### src/rtl/bcd_counter_display.sv
// Multi-digit BCD up/down counter with prescaled stepping and a time-multiplexed
// active-low 7-segment drive. Define BCD_LZ_BLANK_EN to blank leading zero digits.
module bcd_counter_display #(
    parameter int unsigned DIGITS   = 4,
    parameter int unsigned TICK_DIV = 20_000_000,
    parameter int unsigned SCAN_DIV = 12_000
) (
    input  logic                  clk,
    input  logic                  rst_n,
    input  logic                  en,
    input  logic                  up,
    input  logic                  load,
    input  logic [4*DIGITS-1:0]   load_val,
    output logic [4*DIGITS-1:0]   count,
    output logic                  tc,
    output logic [6:0]            seg,
    output logic [DIGITS-1:0]     dig_sel
);

    localparam int unsigned PW = (TICK_DIV > 1) ? $clog2(TICK_DIV) : 1;
    localparam int unsigned SW = (SCAN_DIV > 1) ? $clog2(SCAN_DIV) : 1;
    localparam int unsigned IW = (DIGITS > 1) ? $clog2(DIGITS) : 1;
    localparam int unsigned CW = 4 * DIGITS;

    logic [PW-1:0] presc;
    logic [SW-1:0] scnt;
    logic [IW-1:0] idx;
    logic          tick;
    logic [CW-1:0] step_count;
    logic [CW-1:0] load_clean;
    logic          carry;
    logic [3:0]    d;
    logic [3:0]    cur_digit;
    logic          cur_blank;

    function automatic logic [6:0] enc(input logic [3:0] v);
        case (v)
            4'd0:    enc = 7'b0000001;
            4'd1:    enc = 7'b1001111;
            4'd2:    enc = 7'b0010010;
            4'd3:    enc = 7'b0000110;
            4'd4:    enc = 7'b1001100;
            4'd5:    enc = 7'b0100100;
            4'd6:    enc = 7'b0100000;
            4'd7:    enc = 7'b0001111;
            4'd8:    enc = 7'b0000000;
            4'd9:    enc = 7'b0000100;
            default: enc = 7'b1111111;
        endcase
    endfunction

    assign tick = en && (presc == PW'(TICK_DIV - 1));

    // Ripple carry/borrow across digits; carry surviving the top digit means full wrap.
    always_comb begin
        step_count = count;
        carry      = 1'b1;
        d          = 4'd0;
        for (int i = 0; i < int'(DIGITS); i++) begin
            d = count[4*i +: 4];
            if (carry) begin
                if (up) begin
                    if (d == 4'd9) step_count[4*i +: 4] = 4'd0;
                    else begin
                        step_count[4*i +: 4] = d + 4'd1;
                        carry = 1'b0;
                    end
                end else begin
                    if (d == 4'd0) step_count[4*i +: 4] = 4'd9;
                    else begin
                        step_count[4*i +: 4] = d - 4'd1;
                        carry = 1'b0;
                    end
                end
            end
        end
    end

    // Non-decimal load nibbles are forced to 0 so count digits stay in 0..9.
    always_comb begin
        load_clean = '0;
        for (int i = 0; i < int'(DIGITS); i++) begin
            load_clean[4*i +: 4] = (load_val[4*i +: 4] > 4'd9) ? 4'd0 : load_val[4*i +: 4];
        end
    end

    always_ff @(posedge clk or negedge rst_n) begin
        if (!rst_n) begin
            presc <= '0;
            count <= '0;
            tc    <= 1'b0;
        end else if (load) begin
            presc <= '0;
            count <= load_clean;
            tc    <= 1'b0;
        end else begin
            tc <= 1'b0;
            if (tick) begin
                presc <= '0;
                count <= step_count;
                tc    <= carry;
            end else if (en) begin
                presc <= presc + PW'(1);
            end
        end
    end

    always_ff @(posedge clk or negedge rst_n) begin
        if (!rst_n) begin
            scnt <= '0;
            idx  <= '0;
        end else if (scnt == SW'(SCAN_DIV - 1)) begin
            scnt <= '0;
            idx  <= (idx == IW'(DIGITS - 1)) ? '0 : idx + IW'(1);
        end else begin
            scnt <= scnt + SW'(1);
        end
    end

`ifdef BCD_LZ_BLANK_EN
    logic [DIGITS-1:0] blank;
    logic              hz;

    // A digit blanks when it and every more significant digit are zero.
    always_comb begin
        blank = '0;
        hz    = 1'b1;
        for (int i = int'(DIGITS) - 1; i > 0; i--) begin
            hz       = hz && (count[4*i +: 4] == 4'd0);
            blank[i] = hz;
        end
    end
`endif

    always_comb begin
        cur_digit = 4'd0;
        cur_blank = 1'b0;
        for (int i = 0; i < int'(DIGITS); i++) begin
            if (IW'(i) == idx) begin
                cur_digit = count[4*i +: 4];
`ifdef BCD_LZ_BLANK_EN
                cur_blank = blank[i];
`endif
            end
        end
    end

    always_ff @(posedge clk or negedge rst_n) begin
        if (!rst_n) begin
            seg     <= 7'b1111111;
            dig_sel <= '1;
        end else begin
            seg     <= cur_blank ? 7'b1111111 : enc(cur_digit);
            dig_sel <= ~(DIGITS'(1) << idx);
        end
    end

endmodule

### config.mk
export PLATFORM = asap7
export DESIGN_NAME = bcd_counter_display
export DESIGN_NICKNAME = d
export VERILOG_FILES = /design/src/rtl/bcd_counter_display.sv
export SDC_FILE = /design/constraint.sdc
export NUM_CORES = 1
export LEC_CHECK = 0
export ABC_AREA = 1
export BUFFER_PORTS_ARGS = -buffer_cell BUFx2_ASAP7_75t_R
export CAP_MARGIN = 15
export CORE_UTILIZATION = 55
export CORNER = BC
export CTS_CLUSTER_SIZE = 28
export DETAILED_ROUTE_END_ITERATION = 10
export PLACE_DENSITY = 0.76
export SLEW_MARGIN = 10
export SYNTH_ARGS = -nofsm -noshare
export SYNTH_HDL_FRONTEND = slang
export SYNTH_SLANG_ARGS = --single-unit
### constraint.sdc
# times in ps, capacitances in fF
create_clock -name clk -period 400 [get_ports clk]
set_input_delay 80 -clock clk [delete_from_list [all_inputs] [get_ports clk]]
set_output_delay 80 -clock clk [all_outputs]
set_load 2 [all_outputs]
# ---- Word level (Yosys, flattened, before mapping)
# Memory sizes are Yosys's and may differ from the RTL's. A register that Yosys moved wholly into a read port is not among the register bits.
# Index checks and enable logic that the tools add are counted.
dict set report totals {
  ff_bits 62
  rom_bits 112
  inputBits 21
  out_inout_bits 28
  word_cells 99
  memories 1
}
dict set report classes {
  add_sub_neg 11
  magnitude_cmp 4
  n_eq_ne 10
  shifts 1
  n_mux 47
  bitwise 1
  reduce_logical 15
}
# memory words width read_ports rd_clocked_by_memory_dff wr line_no
set memory_table {}
lappend memory_table {{(name not given)} 16 7 1 1 0 37} ;# case (v)
# cell count
set op_table {}
lappend op_table {{4-bit 2-to-1 mux} 23}
lappend op_table {{25-bit 2-to-1 mux} 3}
lappend op_table {{16-bit 2-to-1 mux} 2}
lappend op_table {{25-bit by 1-bit adder with 25-bit output, second input constant} 1}
lappend op_table {{25-bit equality test, second input constant} 1}
lappend op_table {{1-bit 2-to-1 mux} 17}
lappend op_table {{4-bit by 1-bit adder with 4-bit output, second input constant} 4}
lappend op_table {{4-bit equality test, second input constant} 4}
lappend op_table {{4-bit > comparator, second input constant} 4}
lappend op_table {{4-bit logical NOT} 4}
lappend op_table {{4-bit by 1-bit subtractor with 4-bit output, second input constant} 4}
lappend op_table {{14-bit by 1-bit adder with 14-bit output, second input constant} 1}
lappend op_table {{14-bit equality test, second input constant} 1}
lappend op_table {{14-bit 2-to-1 mux} 1}
lappend op_table {{2-bit nonzero test} 4}
lappend op_table {{2-bit AND reduction} 3}
lappend op_table {{2-bit equality test, first input constant} 2}
lappend op_table {{4-bit NOT} 1}
lappend op_table {{1-bit by 2-bit << shifter with 4-bit output, first input constant} 1}
lappend op_table {{3-bit nonzero test} 1}
lappend op_table {{2-bit by 1-bit adder with 2-bit output, second input constant} 1}
lappend op_table {{1-bit by 2-bit equality test with 1-bit output, first input constant} 1}
lappend op_table {{2-bit equality test, second input constant} 1}
lappend op_table {{2-bit logical NOT} 1}
lappend op_table {{3 further kinds} 3}

# ---- Depth between registers and ports, before layout
# Gate-level depths: netlist of run 1.
dict set report logic_depth {
  ltp_word 8
  ltp_mapped 10
  depth_no_buf 10
}

# ---- Worst setup path after synthesis of run 1
# No wires, ideal clock.
dict set report synth_path {
  kind {input to register}
  startpoint {input port en}
  endpoint {register count[2]}
  setup_time_ps 14.9
  t_arrival_ps 220.2
  required_ps 385.1
  slack_ps 164.9
  stages 9
  path_buffers 2
  path_cell_list {BUFx3 -> NAND2x1 -> NOR2x1 -> NAND3x1 -> NOR3x2 -> NOR2x2 -> BUFx12f -> NAND2x1 -> NAND2x2}
}
dict set report synth_between {
  elab_chain_len 2
}
# item line_no
set synth_rtl {}
lappend synth_rtl {{start, declared} 10} ;# input logic en,
lappend synth_rtl {{1-bit logical AND} 52} ;# assign tick = en && (presc == PW'(TICK_DIV - 1));
lappend synth_rtl {{2-bit nonzero test (no source line)} n/a}
lappend synth_rtl {{end signal, assigned} 94} ;# count <= load_clean;
lappend synth_rtl {{end signal, assigned} 100} ;# count <= step_count;
lappend synth_rtl {{end, declared} 14} ;# output logic [4*DIGITS-1:0] count,
# No other way between the ends.
# A chain may end at the register's enable or synchronous reset.

# ---- Worst setup path after layout of run 1
dict set report layout_path {
  startpoint {register count[15]}
  endpoint {output port count[15]}
}
# No word-level cell between the ends.

==> run metrics, run 1 <==
Tcrit/Tclk final=60.23%; RSZ-0062 raised after global routing=no; overall routed net length=between 1 and 1.5 mm; first-pass GRT wire length=roughly 2.4 mm; Worst EP required=320 ps; Sink Count=slightly below 70; Fillers=around 740; 1st-iter DRT viols=105; Lkg Pwr=41.69 nW; CTS tree=built; DP HPWL=1.133 mm; num ports=between 40 and 50; # Post-CTS Setup Buffers=0; commonest non-fill, non-tap cell in the layout=NAND2x1; die span in y=13.84 µm; Antenna Cells=0; Syn Inst Count=608; status=complete, no violations; # port buffers=48; most frequent cells in the layout=94 x NAND2x1, 86 x INVx1, 77 x NOR2x1; DRC Markers=0; DR vias=5,363; Setup violations, final=0; Peak supply drop=approximately 2500 µV; critical-path cell list=INVx1, BUFx2; RR Endpoint=presc[24]; Slew HR=roughly a third; Layout area overhead=12.19%; DR vias/cell=6.613; Hold Fails Final Rpt=0; Die ar.=191.4 µm²; synth warn=1; Hold Crit Class=reg2reg; antenna viol nets, final=0; Reg2Reg Depth=8; NumNets Final=about 740; crit path max fanout=5; share of layout cells above drive strength 1=20.55%; Initial Utilization=between 50% and 60%; crit-path leading delay family=flip-flops; hold buffer count at cts=0; Setup crit start kind=flip-flop; DRT Pass-1 Iters=4; Worst Setup End Kind=output pin; worst slew pin tran=217.0 ps; Die W=13.84 µm; grt total ovfl=0; Tmin final=240.9 ps; Setup CP Type=reg2out; power per cell area=7841 nW/µm²; clock skew=3.444 ps; H-tree levels=3; slowest stage delay, CP=slightly below 60 ps; Total Power=around 680 µW; #FFs+latches synth=69; Final Wtd Congestion=0.5695; placed cell area=84.59 µm²; ys flop type=DFFASRHQNx1; CTS resizes=0; CP Buf/Inv Count=2; core area=136.7 µm²; Levels on crit path=2; CTS max path bufs=2; Mapped Area=77.04 µm²; Seq/Total Area, Yosys=33.95%; Sequential Area=26.16 µm²; vias in the first global route=5,035; flop2flop setup slack=164 ps; # Max-Cap Violations=0; DR WL/cell=about 1.8 µm; critical path endpoint=count[15]; pin count of the biggest net entering global routing=57; Num CTS Buffers=9; CP max-delay cell=DFFASRHQNx1; Cells after DPL=approximately 800; Post-Route Setup TNS=0 ps; Max Clock Freq=just over 4 GHz; Clk pin slew, worst setup/hold paths=17 ps; Final Non-Filler Cells=811; RR Startpoint=presc[0]; Worst Path Arrival=161 ps; area of the multi-input gates=44.69 µm²; Crit. Startpoint=count[15]; Cell Rows=43; fin. max-slew vios=0; Avg Inst Size Synth=between 0.1 and 0.15 µm²; All-Layer GR Usage=9.398%; Root Buffer=BUFx4; Finished Cell Area=about 86 µm²; Netlist cell types=37; worst skew pair latency=48 ps; Synth async-reset ratio=100.0%
-- registers in the layout (all words and copies together) (netlist names) --
name and cells:
tc 1, count 16, seg 7, dig_sel 4
scnt 14, idx 2, presc 25
-- how the worst min path moves through the flow --
stage / start / end / slack (ps) / cells past startpoint
2_1_floorplan: scnt[0] / scnt[0] / 35 / 0
3_3_place_gp: scnt[0] / scnt[0] / 37 / 0
3_5_place_dp: scnt[0] / scnt[0] / 37 / 0
4_1_cts: scnt[0] / scnt[0] / 36 / 0
5_1_grt: scnt[0] / scnt[0] / 38 / 0
6_report: scnt[0] / scnt[0] / 36 / 0
-- logic make-up after synthesis --
group                  synth area share, %
buffers and inverters                7.986
AO/OA/AOI/OAI                        17.66
AND/OR/NAND/NOR                      36.39
flip-flops                           33.95
XOR/XNOR                             3.955
other                              0.05678
-- report_power, final --
part | total, mW | internal (mW) | switching (mW) | leakage [nW]
registers | 0.228 | 0.200 | 0.0279 | 7.41
clock network | 0.200 | 0.0958 | 0.104 | 1.48
logic | 0.250 | 0.0983 | 0.151 | 32.8
total | 0.678 | 0.394 | 0.283 | 41.7
-- routing by layer --
layer | wire length, µm | share of wire [%] | GRT usage (%) | up-vias
M1 | - | - | - | 2092
M2 | 530 | 37 | 20.68 | 2955
M3 | 750 | 52 | 20.29 | 274
M4 | 110 | 7.7 | 1.670 | 42
M5 | 41 | 2.9 | 2.968 | 0
M6 | 0 | 0 | 0 | 0
M7 | 0 | 0 | 0 | -
-- stage by stage --
step	utilization, %	worst slack, ps	hold slack [ps]
final	63.24	159.1	35.69
after global routing	63.24	153.3	37.71
after CTS	63.24	158.8	36.10
after detailed placement	61.89	122.3	37.21
after global placement	61.89	121.7	36.89
after floorplan	-	164.9	35.08
-- layout make-up --
type | count | share of cell area, %
well taps | 86 | 2.901
repair buffers | 51 | 4.352
clock buffers | 11 | 1.603
inverters | 98 | 5.162
tie cells | 69 | 3.492
clock inverters | 5 | 0.5229
multi-input cells | 422 | 51.70
flip-flops and latches | 69 | 30.26
-- Yosys cell counts (all sizes together) (8+ instances only) --
cell type,n,area (µm²)
NAND2,104,9.681
OA21,13,1.327
AND3,30,2.624
AND2,15,1.312
DFFASRHQN,69,26.16
NOR2,83,7.611
XOR2,16,2.566
OAI21,40,4.666
INV,98,4.461
NOR3,17,2.858
BUF,18,1.691
OR4,8,0.8165
NAND3,11,1.764
AO21,28,2.449
AOI21,25,2.916
-- worst reg2reg max path: cells and delay by family (launching register included) --
family,cells,stage delay (ps)
simple gates,7,155
compound gates,1,13
flops,1,54
No activity file was read; power rests on OpenSTA's default activity.
==> run 2: changes to the inputs <==
--- a/config.mk
+++ b/config.mk
@@ -5,14 +5,14 @@
 export SDC_FILE = /design/constraint.sdc
 export NUM_CORES = 1
 export LEC_CHECK = 0
-export ABC_AREA = 1
+export ABC_AREA = 0
 export BUFFER_PORTS_ARGS = -buffer_cell BUFx2_ASAP7_75t_R
 export CAP_MARGIN = 15
-export CORE_UTILIZATION = 55
+export CORE_UTILIZATION = 54
 export CORNER = BC
 export CTS_CLUSTER_SIZE = 28
 export DETAILED_ROUTE_END_ITERATION = 10
-export PLACE_DENSITY = 0.76
+export PLACE_DENSITY = 0.78
 export SLEW_MARGIN = 10
 export SYNTH_ARGS = -nofsm -noshare
 export SYNTH_HDL_FRONTEND = slang
==> constraint.sdc (replaced) <==
# times in ps, capacitances in fF
create_clock -name clk -period 220 [get_ports clk]
set_input_delay 44 -clock clk [delete_from_list [all_inputs] [get_ports clk]]
set_output_delay 44 -clock clk [all_outputs]
set_load 2 [all_outputs]
==> run metrics, run 2 <==
Cell Int Power=686.8 µW (was 394.3 µW); DRT Pass-1 Iters=4 (unchanged); crit path max fanout=7 (was 5); Mapped Area=67.35 µm² (was 77.04 µm²); Sw Share=34.29% (was 41.81%); synth warn=1 (unchanged); vias in the first global route=4,880 (was 5,035); #FFs+latches synth=69 (unchanged); Clock power frac=35.0% (was 29.5%); crit-path leading delay family=simple AND/OR/NAND/NOR gates (was flip-flops); M3 wire len=749 µm (was 750 µm); Max Clock Freq=4.563 GHz; fin util=66.81% (was 63.24%); antenna viol nets, final=0 (unchanged); critical-path cell list=OR4x1, NOR2x1, AND5x2, AND4x2, OA211x2, OA31x2 (was INVx1, BUFx2); num ports=49 (unchanged); Worst Path Arrival=252 ps (was 161 ps); Final Wtd Congestion=0.5634 (was 0.5695); grt total ovfl=0 (unchanged); power per cell area=12,710 nW/µm² (was 7841 nW/µm²); Sink Count=69 (unchanged); Total Power=1.045 mW (was 677.7 µW); Comb pwr share=30.9% (was 36.8%); most frequent cells in the layout=71 x BUFx3, 69 x DFFASRHQNx1, 69 x TIEHIx1 (was 94 x NAND2x1, 86 x INVx1, 77 x NOR2x1); Synth async-reset ratio=100.0% (unchanged); worst skew pair latency=47 ps (was 48 ps); area share of the largest cell type after synthesis=38.84% (was 33.95%); hold path start=load_val[1] (was scnt[0]); fin. max-slew vios=0 (unchanged); RR Startpoint=presc[0] (unchanged); die span in y=13.17 µm (was 13.84 µm); RR Endpoint=count[9] (was presc[24]); Die ar.=173.4 µm² (was 191.4 µm²); ys flop type=DFFASRHQNx1 (unchanged); Initial Utilization=54.69% (was 56.37%); top post-synthesis cells by area=DFFASRHQNx1 39%, AO21x1 5.1%, AND3x1 4.9% (was DFFASRHQNx1 34%, NAND2x1 11%, NOR2x1 8.7%); Synth area leader=DFFASRHQNx1 (unchanged); sequential share of power=34.0% (was 33.7%); max FFs per register=25 (unchanged); Cell Rows=41 (was 43); status=complete, no violations (unchanged); All-Layer GR Usage=9.911% (was 9.398%); CTS tree=built (unchanged); Num CTS Buffers=9 (unchanged); Hold Crit Class=in2reg (was reg2reg); hold buffer count at cts=0 (unchanged); # Max-Cap Violations=0 (unchanged); Avg Inst Size Synth=0.1339 µm² (was 0.1267 µm²); Die W=13.17 µm (was 13.84 µm); Commonest cells post-synth=69 x DFFASRHQNx1, 51 x INVx1, 39 x AO21x1, 38 x AND3x1, 32 x BUFx2 (was 94 x NAND2x1, 86 x INVx1, 77 x NOR2x1, 69 x DFFASRHQNx1, 40 x OAI21x1); # port buffers=48 (unchanged); Tmin final=219.1 ps; Final Non-Filler Cells=755 (was 811); top flop regs=presc x25, count x16, scnt x14 (unchanged); DR vias=5,301 (was 5,363); CP Buf/Inv Count=0 (was 2); Clk pin slew, worst setup/hold paths=17 ps (about the same); overall routed net length=1.389 mm (was 1.433 mm); Root Buffer=BUFx4 (unchanged); uppermost routed layer=M5 (unchanged); Peak supply drop=7572 µV (was 2462 µV); Seq/Total Area, Yosys=38.84% (was 33.95%); Setup crit start kind=flip-flop (unchanged); hold path cells=3 (was 0); DRC Markers=0 (unchanged); RSZ-0062 raised after global routing=yes (was no); Biggest register=presc (unchanged); clock skew=2.745 ps (was 3.444 ps); Lkg Pwr=46.70 nW (was 41.69 nW); pin count of the biggest net entering global routing=31 (was 57); Worst Setup End Kind=flip-flop (was output pin); first-pass GRT wire length=2.256 mm (was 2.359 mm); NumNets Final=689 (was 741); final hold slack=15.33 ps (was 35.69 ps); Syn Inst Count=503 (was 608); CP max-delay cell=DFFASRHQNx1 (unchanged); Hold Path Sink=count[3] (was scnt[0]); slowest stage delay, CP=45 ps (was 58 ps); Antenna Cells=0 (unchanged); Fillers=631 (was 739); Setup violations, final=0 (unchanged); core area=123.1 µm² (was 136.7 µm²); 1st-iter DRT viols=143 (was 105); DR vias/cell=7.021 (was 6.613); Layout area overhead=22.17% (was 12.19%); most frequent cell after synthesis=DFFASRHQNx1 (was NAND2x1); Slew HR=63.06% (was 32.19%); commonest non-fill, non-tap cell in the layout=BUFx3 (was NAND2x1); Finished Cell Area=82.27 µm² (was 86.43 µm²); wire length on M2=469 µm (was 530 µm); share of layout cells above drive strength 1=39.08% (was 20.55%); Tcrit/Tclk final=99.61%; Worst EP required=253 ps (was 320 ps); H-tree levels=3 (unchanged); placed cell area=79.46 µm² (was 84.59 µm²); Hold Fails Final Rpt=0 (unchanged); Setup CP Type=reg2reg (was reg2out); Cells after DPL=731 (was 795); Netlist cell types=34 (was 37); worst slew pin tran=118.2 ps (was 217.0 ps); Sw Pwr=358.5 µW (was 283.4 µW); DP HPWL=1.078 mm (was 1.133 mm); flop2flop setup slack=0.9 ps (was 164 ps); CTS max path bufs=2 (unchanged); Reg2Reg Depth=6 (was 8); DR WL/cell=1.840 µm (was 1.767 µm); M4 wire length=129 µm (was 110 µm)
[run 2: power by group through the flow]
stage	Clock, mW	Combinational [mW]	Sequential, mW
6_report	0.366	0.323	0.356
5_1_grt	0.387	0.336	0.357
4_1_cts	0.370	0.322	0.356
3_5_place_dp	0	0.321	0.365
3_3_place_gp	0	0.317	0.364
2_1_floorplan	0	0.247	0.355
[run 2: cells by family after synthesis]
family                 Yosys count  synth area share [%]
XOR/XNOR                        33                 7.880
flip-flops                      69                 38.84
AND/OR/NAND/NOR                192                 26.61
AO/OA/AOI/OAI                  118                 19.01
buffers and inverters           90                 7.599
other                            1               0.06495
[run 2: worst register-to-register path, stage delays in order, from the launching register on]
cell         delay [ps]
DFFASRHQNx1          45
OR4x1                35
NOR2x1               19
AND5x2               28
AND4x2               36
OA211x2              24
OA31x2               19
[run 2: what timing repair did]
action	in CTS	in global routing
setup buffers	4	4
pin swaps	6	7
endpoints found under the setup margin	13	10
gates resized for setup	1	2
[run 2: through the flow]
stage | setup WS [ps] | TNS, ps
global route | -1.640 | -2.520
CTS | 0.3093 | 0
global placement | -2.613 | -5.887
floorplan | -5.837 | -19.93
detailed placement | -8.243 | -26.17
finish | 0.8533 | 0
[run 2: routing by layer]
metal	vias up	global-route usage [%]
M1	2009	-
M2	2920	20.79
M3	327	21.83
M4	45	2.317
M5	0	3.297
M6	0	0
M7	-	0
[run 2: area by class of cell]
type	instances	area (µm²)	share of cell area (%)
inverters	54	2.406	2.924
clock buffers	14	1.706	2.073
flip-flops and latches	69	26.16	31.79
multi-input cells	343	36.29	44.11
well taps	82	2.391	2.906
clock inverters	2	0.1604	0.1949
tie cells	69	3.018	3.668
repair buffers	122	10.15	12.33
[run 2: worst max path at each step]
stage / startpoint / to / slack, ps / cells past startpoint
2_1_floorplan: presc[15] / presc[23] / -6 / 6
3_3_place_gp: presc[4] / count[9] / -3 / 6
3_5_place_dp: presc[4] / count[9] / -8 / 6
4_1_cts: presc[5] / presc[17] / 0.3 / 6
5_1_grt: presc[4] / count[9] / -2 / 6
6_report: presc[0] / count[9] / 0.9 / 6
==> run 3: changes to the inputs <==
--- a/config.mk
+++ b/config.mk
@@ -12,6 +12,7 @@
 export CORNER = BC
 export CTS_CLUSTER_SIZE = 28
 export DETAILED_ROUTE_END_ITERATION = 10
+export MAX_ROUTING_LAYER = M5
 export PLACE_DENSITY = 0.78
 export SLEW_MARGIN = 10
 export SYNTH_ARGS = -nofsm -noshare
==> run metrics, run 3 (synthesis gave the netlist of run 2 again) <==
Cell Int Power=657.5 µW (was 686.8 µW); CTS max path bufs=2 (unchanged); final hold slack=15.77 ps (was 15.33 ps); max FFs per register=25 (unchanged); Num CTS Buffers=9 (unchanged); crit-path leading delay family=simple AND/OR/NAND/NOR gates (unchanged); Worst Path Arrival=255 ps (was 252 ps); share of layout cells above drive strength 1=38.81% (was 39.08%); area of the multi-input gates=36.23 µm² (was 36.29 µm²); Final WS setup=-1.663 ps (was 0.8533 ps); crit path max fanout=7 (unchanged); Setup violations, final=1 (was 0); worst skew pair latency=47 ps (about the same); Sw Pwr=357.3 µW (was 358.5 µW); Max Clock Freq=4.511 GHz (was 4.563 GHz); Biggest register=presc (unchanged); clock skew=3.466 ps (was 2.745 ps); 1st-iter DRT viols=89 (was 143); Hold Crit Class=in2reg (unchanged); Sw Share=35.21% (was 34.29%); cell mode on critical path=OR4x1; H-tree levels=3 (unchanged); Sequential Area=26.16 µm² (unchanged); Tcrit/Tclk final=100.8% (was 99.61%); CP max-delay cell=DFFASRHQNx1 (unchanged); Antenna Cells=0 (unchanged); Worst Setup End Kind=flip-flop (unchanged); Comb pwr share=31.9% (was 30.9%); worst slew pin tran=119.6 ps (was 118.2 ps); die span in y=13.17 µm (unchanged); Root Buffer=BUFx4 (unchanged); Die ar.=173.4 µm² (unchanged); Worst EP required=253 ps (about the same); Slew HR=62.64% (was 63.06%); RSZ-0062 raised after global routing=yes (unchanged); failing checks=setup timing; slowest stage delay, CP=45 ps (about the same); pin count of the biggest net entering global routing=31 (unchanged); Die W=13.17 µm (unchanged); critical-path cell list=OR4x1, OR2x2, OR5x1, OR4x1, XOR2x2, AND2x2 (was OR4x1, NOR2x1, AND5x2, AND4x2, OA211x2, OA31x2); Tmin final=221.7 ps (was 219.1 ps); fin. max-slew vios=0 (unchanged); DR vias/cell=7.044 (was 7.021); CP Buf/Inv Count=0 (unchanged); Setup crit start kind=flip-flop (unchanged); grt total ovfl=0 (unchanged); # port buffers=48 (unchanged); num ports=49 (unchanged); Clk pin slew, worst setup/hold paths=17 ps (about the same); Post-Route Setup TNS=-1.663 ps (was 0 ps); vias in the first global route=5,022 (was 4,880); core area=123.1 µm² (unchanged); DR vias=5,297 (was 5,301); DP HPWL=1.074 mm (was 1.078 mm); antenna viol nets, final=0 (unchanged); Final Wtd Congestion=0.6304 (was 0.5634); Setup CP Type=reg2reg (unchanged); overall routed net length=1.394 mm (was 1.389 mm); first-pass GRT wire length=2.295 mm (was 2.256 mm); top flop regs=presc x25, count x16, scnt x14 (unchanged); Fillers=667 (was 631); most frequent cells in the layout=69 x DFFASRHQNx1, 69 x TIEHIx1, 69 x BUFx3 (was 71 x BUFx3, 69 x DFFASRHQNx1, 69 x TIEHIx1); All-Layer GR Usage=13.03% (was 9.911%); # Max-Cap Violations=0 (unchanged); Hold Fails Final Rpt=0 (unchanged); Initial Utilization=54.69% (unchanged); DRT Pass-1 Iters=4 (unchanged); Sink Count=69 (unchanged); CTS tree=built (unchanged); Peak supply drop=7306 µV (was 7572 µV); Lkg Pwr=46.17 nW (was 46.70 nW); Layout area overhead=21.54% (was 22.17%); DRC Markers=0 (unchanged); status=complete, but fails checks (was complete, no violations); power per cell area=12,400 nW/µm² (was 12,710 nW/µm²); sequential share of power=35.1% (was 34.0%); DR WL/cell=1.854 µm (was 1.840 µm); Total Power=1.015 mW (was 1.045 mW); Cell Rows=41 (unchanged); Clock power frac=33.0% (was 35.0%); NumNets Final=687 (was 689)
[run 3: cell types whose count changed in the layout (fill, tap and decap cells not counted)]
| cell | change |
|---|---|
| BUFx12 | -2 |
| BUFx2 | -2 |
| AND2x2 | +1 |
| INVx3 | +1 |
| BUFx8 | +2 |
| AND2x4 | -1 |
| BUFx3 | -2 |
[run 3: worst register-to-register path: cells and delay by family, from the launching register on]
family                    cells  stage delay, ps
and+or+nand+nor               5             139
DFF                           1              45
xor gates and xnor gates      1              25
[run 3: worst paths after layout]
check                            start        end  slack (ps)  cells after the start
setup / recovery              presc[0]  presc[17]          -2                      6
hold / removal             load_val[9]  count[11]          16                      3
setup reg to reg              presc[0]  presc[17]          -2                      6
hold reg to reg                scnt[0]    scnt[0]          47                      1
max in group asynchronous        rst_n  presc[11]         138                      2
min in group asynchronous        rst_n  count[10]          19                      1
[run 3: power groups by stage]
stage,clock (mW),sequential (mW),combinational [mW]
6_report,0.335,0.356,0.324
5_1_grt,0.352,0.357,0.337
4_1_cts,0.338,0.356,0.322
3_5_place_dp,0,0.365,0.322
3_3_place_gp,0,0.364,0.317
2_1_floorplan,0,0.355,0.247
[run 3: cell type report]
| class | count | share of cell area, % |
|---|---|---|
| Tap cell | 82 | 2.921 |
| Tie cell | 69 | 3.687 |
| Sequential cell | 69 | 31.96 |
| Clock inverter | 3 | 0.2850 |
| Timing Repair Buffer | 120 | 12.18 |
| Inverter | 54 | 2.939 |
| Clock buffer | 12 | 1.763 |
| Multi-Input combinational cell | 343 | 44.26 |
[run 3: layer usage]
metal  wire [µm]  vias to the layer above  track usage, %
M7             0                        -               -
M6             0                        0               -
M5            39                        0           3.156
M4           116                       49           1.817
M3           752                      329           21.85
M2           485                     2915           21.66
M1             -                     2004               -
[run 3: timing repair]
action / 4_1_cts / 5_1_grt
hold buffers: 0 / 0
setup endpoints to repair: 13 / 11
setup buffers: 3 / 3
gates resized for setup: 1 / 1
pin swaps: 5 / 11
[run 3: through the flow]
stage                     instances  setup slack (ps)  util, %  cell area (µm²)
after floorplan                 571            -5.837        -            70.33
after global placement          731            -2.622    64.53            79.46
after detailed placement        731            -7.878    64.53            79.46
after CTS                       749            -1.253    66.11            81.41
after global routing            752            -3.450    66.47            81.85
final                           752            -1.663    66.47            81.85
